--- src/rtl/reg_alu_seq.sv ---
// reg_alu_seq: sequential ALU with a valid/ready handshake on both sides.
// A request is captured when in_valid and in_ready are both high. Single-cycle
// opcodes produce a registered result one edge later. Optional shift-add
// multiply (opcode 1001) is built only when REG_ALU_MUL_EN is defined.
//
// Ports:
//   clk, rst_n        clock, asynchronous active-low reset
//   instruction[3:0]  opcode
//   A, B [WIDTH-1:0]  operands
//   in_valid/in_ready request handshake
//   X [WIDTH-1:0]     registered result
//   flags[3:0]        {carry, overflow, negative, zero}
//   err               unsupported opcode
//   out_valid/out_ready result handshake
//
// Macro: REG_ALU_MUL_EN enables the multi-cycle multiply and the BUSY state.
module reg_alu_seq #(
   parameter int WIDTH = 6
) (
   input  logic             clk,
   input  logic             rst_n,
   input  logic [3:0]       instruction,
   input  logic [WIDTH-1:0] A,
   input  logic [WIDTH-1:0] B,
   input  logic             in_valid,
   output logic             in_ready,
   output logic [WIDTH-1:0] X,
   output logic [3:0]       flags,
   output logic             err,
   output logic             out_valid,
   input  logic             out_ready
);

`ifdef REG_ALU_MUL_EN
   typedef enum logic [1:0] {IDLE = 2'd0, BUSY = 2'd1, DONE = 2'd2} state_t;
   localparam int CW = $clog2(WIDTH) + 1;
`else
   typedef enum logic [1:0] {IDLE = 2'd0, DONE = 2'd2} state_t;
`endif

   state_t           state_q, state_d;
   logic [WIDTH-1:0] x_q, x_d;
   logic [3:0]       flags_q, flags_d;
   logic             err_q, err_d;

   logic             accept;
   logic [WIDTH:0]   sum, diff;
   logic [WIDTH-1:0] res_x;
   logic             res_c, res_v, res_err;

`ifdef REG_ALU_MUL_EN
   logic [2*WIDTH-1:0] prod_q, prod_d, mcand_q, mcand_d;
   logic [WIDTH-1:0]   mplier_q, mplier_d;
   logic [CW-1:0]      cnt_q, cnt_d;
   logic [2*WIDTH-1:0] prod_nxt;
`endif

   assign in_ready  = (state_q == IDLE) || ((state_q == DONE) && out_ready);
   assign accept    = in_valid && in_ready;
   assign out_valid = (state_q == DONE);
   assign X         = x_q;
   assign flags     = flags_q;
   assign err       = err_q;

   // Single-cycle datapath; the extra MSB of sum/diff is carry-out / borrow.
   assign sum  = {1'b0, A} + {1'b0, B};
   assign diff = {1'b0, A} - {1'b0, B};

   always_comb begin
      res_x   = '0;
      res_c   = 1'b0;
      res_v   = 1'b0;
      res_err = 1'b0;
      case (instruction)
         4'b0000: res_x = A;
         4'b0001: begin
            res_x = sum[WIDTH-1:0];
            res_c = sum[WIDTH];
            res_v = (A[WIDTH-1] == B[WIDTH-1]) && (res_x[WIDTH-1] != A[WIDTH-1]);
         end
         4'b0010: begin
            res_x = diff[WIDTH-1:0];
            res_c = diff[WIDTH];
            res_v = (A[WIDTH-1] != B[WIDTH-1]) && (res_x[WIDTH-1] != A[WIDTH-1]);
         end
         4'b0011: res_x = A & B;
         4'b0100: res_x = A | B;
         4'b0101: res_x = A ^ B;
         4'b0110: res_x = ~A;
         4'b0111: begin
            res_x = {A[WIDTH-2:0], 1'b0};
            res_c = A[WIDTH-1];
         end
         4'b1000: begin
            res_x = {1'b0, A[WIDTH-1:1]};
            res_c = A[0];
         end
         default: res_err = 1'b1;
      endcase
   end

`ifdef REG_ALU_MUL_EN
   // One multiplier bit per BUSY cycle; the last step's sum is the product.
   assign prod_nxt = prod_q + (mplier_q[0] ? mcand_q : '0);
`endif

   always_comb begin
      state_d = state_q;
      x_d     = x_q;
      flags_d = flags_q;
      err_d   = err_q;
`ifdef REG_ALU_MUL_EN
      prod_d   = prod_q;
      mcand_d  = mcand_q;
      mplier_d = mplier_q;
      cnt_d    = cnt_q;
`endif
      case (state_q)
         IDLE, DONE: begin
            if (accept) begin
`ifdef REG_ALU_MUL_EN
               if (instruction == 4'b1001) begin
                  state_d  = BUSY;
                  prod_d   = '0;
                  mcand_d  = {{WIDTH{1'b0}}, A};
                  mplier_d = B;
                  cnt_d    = '0;
               end else
`endif
               begin
                  state_d = DONE;
                  x_d     = res_x;
                  err_d   = res_err;
                  // An unsupported opcode reports all-zero flags, including zero.
                  flags_d = res_err ? 4'b0000 :
                            {res_c, res_v, res_x[WIDTH-1], (res_x == '0)};
               end
            end else if (state_q == DONE && out_ready) begin
               state_d = IDLE;
            end
         end
`ifdef REG_ALU_MUL_EN
         BUSY: begin
            prod_d   = prod_nxt;
            mcand_d  = mcand_q << 1;
            mplier_d = mplier_q >> 1;
            cnt_d    = cnt_q + 1'b1;
            if (cnt_q == CW'(WIDTH - 1)) begin
               state_d = DONE;
               x_d     = prod_nxt[WIDTH-1:0];
               err_d   = 1'b0;
               flags_d = {(prod_nxt[2*WIDTH-1:WIDTH] != '0), 1'b0,
                          prod_nxt[WIDTH-1], (prod_nxt[WIDTH-1:0] == '0)};
            end
         end
`endif
         default: state_d = IDLE;
      endcase
   end

   always_ff @(posedge clk or negedge rst_n) begin
      if (!rst_n) begin
         state_q <= IDLE;
         x_q     <= '0;
         flags_q <= '0;
         err_q   <= 1'b0;
`ifdef REG_ALU_MUL_EN
         prod_q   <= '0;
         mcand_q  <= '0;
         mplier_q <= '0;
         cnt_q    <= '0;
`endif
      end else begin
         state_q <= state_d;
         x_q     <= x_d;
         flags_q <= flags_d;
         err_q   <= err_d;
`ifdef REG_ALU_MUL_EN
         prod_q   <= prod_d;
         mcand_q  <= mcand_d;
         mplier_q <= mplier_d;
         cnt_q    <= cnt_d;
`endif
      end
   end

endmodule
--- config.mk ---
export PLATFORM = asap7
export DESIGN_NAME = reg_alu_seq
export DESIGN_NICKNAME = d
export VERILOG_FILES = /design/src/rtl/reg_alu_seq.sv
export SDC_FILE = /design/constraint.sdc
export NUM_CORES = 1
export LEC_CHECK = 0
export BUFFER_PORTS_ARGS = -buffer_cell BUFx4_ASAP7_75t_R
export CAP_MARGIN = 30
export CORE_ASPECT_RATIO = 1.75
export CORE_UTILIZATION = 61
export CORNER = BC
export CTS_CLUSTER_SIZE = 12
export DETAILED_ROUTE_END_ITERATION = 16
export HOLD_SLACK_MARGIN = 12.0
export PLACE_DENSITY = 0.95
export SETUP_SLACK_MARGIN = 2.0
export SKIP_CTS_REPAIR_TIMING = 1
export SLEW_MARGIN = 20
export SYNTH_ARGS = -nofsm -noshare
export SYNTH_HDL_FRONTEND = slang
export SYNTH_SLANG_ARGS = --single-unit
export TNS_END_PERCENT = 30
--- constraint.sdc ---
# times in ps, capacitances in fF
create_clock -name clk -period 660 [get_ports clk]
set_input_delay 132 -clock clk [delete_from_list [all_inputs] [get_ports clk]]
set_output_delay 132 -clock clk [all_outputs]
set_load 0.5 [all_outputs]
; Word-level counts from Yosys, hierarchy flattened
; Index checks and enable logic that the tools add are counted.
[totals]
inputBits = 20
reg_bits = 13
out_inout_bits = 13
elab_cells = 43
[op_classes]
muxes = 8
n_reduce_logical = 11
eq_ne = 14
bitwise_logic = 4
n_addsub = 2
[ops]
columns = op, n
row1 = $pmux 6 s9, 1
row2 = $eq 4x3->1 const B, 4
row3 = $reduce_or 9->1, 1
row4 = $eq 4x2->1 const B, 2
row5 = $add 6x6->7, 1
row6 = $sub 6x6->7, 1
row7 = $and 6x6->6, 1
row8 = $logic_not 6->1, 1
row9 = $mux 2, 3
row10 = $not 6->6, 1
row11 = $or 6x6->6, 1
row12 = $xor 6x6->6, 1
row13 = $eq 4x1->1 const B, 1
row14 = $eq 4x4->1 const B, 1
row15 = $logic_and 1x1->1, 4
row16 = $logic_not 4->1, 1
row17 = $mux 4, 1
row18 = $pmux 1 s4, 1
row19 = $ne 1x1->1, 3
row20 = $ne 3x3->1 const B, 1
row21 = $eq 2x2->1 const B, 1
row22 = $logic_not 2->1, 1
row23 = $pmux 1 s2, 1
row24 = $reduce_and 2->1, 1
row25 = other kinds (4), 4

; Logic depth before layout (Yosys ltp)
[logic_depth]
ltp_word = 6
mapped_depth = 12
depth_no_buf = 11

; Least setup slack after synthesis
; No wires, ideal clock.
[synth_path]
path_kind = in2reg
start = input A[0]
end = register flags_q[0] (netlist: flags[0])
setup_ps = 14.9
path_stages = 12
t_required_ps = 645.1
t_arrival_ps = 345.6
setup_slack_ps = 299.6
path_buffers = 1
path_cell_list = BUFx3 AND2x2 FAx1 INVx1 FAx1 INVx1 MAJx2 MAJx2 XNOR2x2 AOI22x1 AND3x2 AO32x2
[synth_between]
elab_chain_cells = 4
elab_cells_between_ends = 9
cone_classes = add/sub (2) / mux (2) / bitwise (4) / reduce/logical (1)
[synth_lines]
columns = element, line_no
row1 = start: declaration, 23  ; input logic [WIDTH-1:0] A,
row2 = "$sub 6x6->7, or another cell as far along", 67  ; assign diff = {1'b0, A} - {1'b0, B};
row3 = $pmux 6 s9 (*), 74  ; case (instruction)
row4 = $logic_not 6->1 (*), 136  ; {res_c, res_v, res_x[WIDTH-1], (res_x == '0)};
row5 = $mux 4 (*), 135  ; flags_d = res_err ? 4'b0000 :
row6 = end signal: assignment, 176  ; flags_q <= flags_d;
row7 = end: declaration, 43  ; logic [3:0] flags_q, flags_d;
; Every way passes the cells marked *; elsewhere a longest branch is shown, timed or not.
; A chain may end at the register's enable or synchronous reset.

; Final worst setup path
; Same ends and word-level chain as after synthesis.

==> qor.csv <==
metric,value,unit
Setup-failing EPs final,0,
GR Util All Layers,8.72,%
placed cells,281,
share of layout cells above drive strength 1,43.6,%
outcome,"finished, final reports clean",
clock latency at the later pin of the worst-skew pair,29,ps
Die H,10.2,um
Non-Filler Instances,285,
Crit-path slowest cell,MAJx2,
Slew @ Worst Pin,65.6,ps
I/O Pins,33,
Leakage Power,0.0167,uW
worst-path cell chain,BUFx4 > AND2x2 > FAx1 > INVx1 > FAx1 > INVx1 > MAJx2 > MAJx2 > XNOR2x2 > AOI22x1 > AND3x2 > AO32x2,
Max stage delay on crit path,24,ps
vias,1822,
Port Buffer Count,32,
Total Wirelength,456,um
die width,6.66,um
HP Start,flags[2],
core footprint,35.9,um2
number of diodes,0,
M3 wire len,282,um
post-route ant nets,0,
Worst EP required,675,ps
sequential cell area fraction in the yosys report,18.0,%
M4 wire length,35,um
most used flip-flop cell after synthesis,DFFASRHQNx1,
Hold Path Class,reg2reg,
"FF+latch count, synth",11,
post-synthesis cell type count,44,
CTS sink count,11,
routed wire length per instance,1.60,um
CTS tree,built,
largest net degree at the start of global routing,15,
final routed DRC violation total,0,
kind of critical path,in2reg,
WP data arrival,362,ps
# nets final,251,
GPL Wtd Cong,0.539,
Crit. Startpoint,A[0],
Max Cap Viol,0,
Worst Path Buf+Inv,3,
min Tclk post-route,347,ps
crit path max fanout,7,
yosys warns,1,
worst rel slew slack,79.5,%
clock slew at reported path FFs,15,ps
R2R Path Start,state_q[1],
wl on M2,122,um
CP endpoint kind,flip-flop,
most frequent cells in the layout,"BUFx4 (32), INVx1 (28), AND2x2 (17)",
asr flop ratio synth,100,%
area of the mapped netlist,23.2,um2
initial core utilization,64.6,%
via-per-instance ratio,6.39,
Synth Instances,197,
htree depth,1,
gr ovfl total,0,
drt pass-1 iters,4,
Final Max Tran Viols,0,
Max Buffers Root-to-Sink,2,
setup_tns,0,ps
WHS,39.4,ps
Layout area overhead,17.1,%
Die Area,67.7,um2
"commonest non-fill, non-tap cell in the layout",BUFx4,
cell family with the largest share of critical-path delay,adder cells,
crit share post-route,52.6,%
row count,29,
first-pass GRT wire length,755,um
maximum VDD drop,1.27,mV
unrepaired setup endpoints after global routing,false,
endpoints failing hold,0,
power density over the cells,3760,nW/um2
fmax,2880,MHz
First DRT Iteration DRCs,22,
vias in the first global route,1763,
Post-DP HPWL,393,um
Root Buffer,BUFx2,
Num CTS Buffers,3,
Setup Skew,1.31,ps
CP startpoint kind,input pin,
syn avg cell area,0.118,um2
[path summary, 6_finish.rpt]
kind,end,slack (ps),cells past startpoint
worst max register to register,flags[0],465,7
worst max-delay path,flags[0],313,12
min in group asynchronous,flags[0],101,1
worst min register to register,flags[2],39,1
max in group asynchronous,err,547,1
worst min-delay path,flags[2],39,1
[power breakdown]
part	internal (uW)	total, uW	switching, uW
logic	31.5	58.5	27.0
clock network	8.03	16.0	8.02
registers	25.8	27.6	1.83
[final cells by class]
type                       instances  area (um2)
tap                               58        1.69
clock buffer                       4       0.292
timing repair buffer              32        3.27
inverter                          31        1.49
sequential                        11        4.17
multi-input combinational        138        15.8
fill                             207        8.73
tie                               11       0.481
[worst reg2reg max path: cells and delay by family, from the launching register on]
| kind | cells | stage delay (ps) |
|---|---|---|
| compound gates | 2 | 48 |
| flops | 1 | 43 |
| simple gates | 5 | 91 |
[registers in the layout, indices dropped and copies added, names as in the netlist]
name     count
X            5
err          1
flags        4
state_q      1
[logic make-up (layout without fill, tap and decap cells)]
logic type,after synthesis,count (layout),synth area share (%)
and+or+nand+nor,65,65,27.6
AOI/OAI and AO/OA,52,52,26.3
buffers and inverters,47,67,13.7
adders and majority gates,11,11,7.16
DFF,11,11,18.0
xor gates and xnor gates,10,10,7.03
other,1,11,0.188
[cell usage after synthesis (all sizes together) (4+ instances only)]
cell / count / area, um2
AND2: 20 / 1.92
AND3: 11 / 1.01
AO21: 12 / 1.05
AO32: 9 / 1.06
AOI21: 8 / 0.933
AOI22: 4 / 0.583
BUF: 16 / 1.71
DFFASRHQN: 11 / 4.17
INV: 31 / 1.49
MAJ: 8 / 1.05
NAND2: 6 / 0.525
NOR2: 10 / 1.05
OA21: 7 / 0.714
OR2: 4 / 0.350
OR3: 5 / 0.452
XNOR2: 7 / 1.15
[per-stage QoR]
step | setup WS [ps] | area (um2) | power [uW] | utilization [%]
6_report | 313 | 27.2 | 102 | 75.7
5_1_grt | 308 | 27.2 | 106 | 75.7
4_1_cts | 314 | 27.2 | 102 | 75.7
3_5_place_dp | 284 | 26.9 | 86.6 | 74.9
3_3_place_gp | 287 | 26.9 | 85.9 | 74.9
2_1_floorplan | 300 | 23.7 | 73.1 | -
[layer usage]
layer | vias to the layer above | GRT usage [%] | part of all wire [%]
M1 | 716 | - | -
M3 | 110 | 22.3 | 62
M4 | 21 | 2.24 | 7.7
M2 | 975 | 14.1 | 27
M7 | - | 0 | 0
M5 | 0 | 2.49 | 3.3
M6 | 0 | 0 | 0
(Power assumes the default switching activity.)
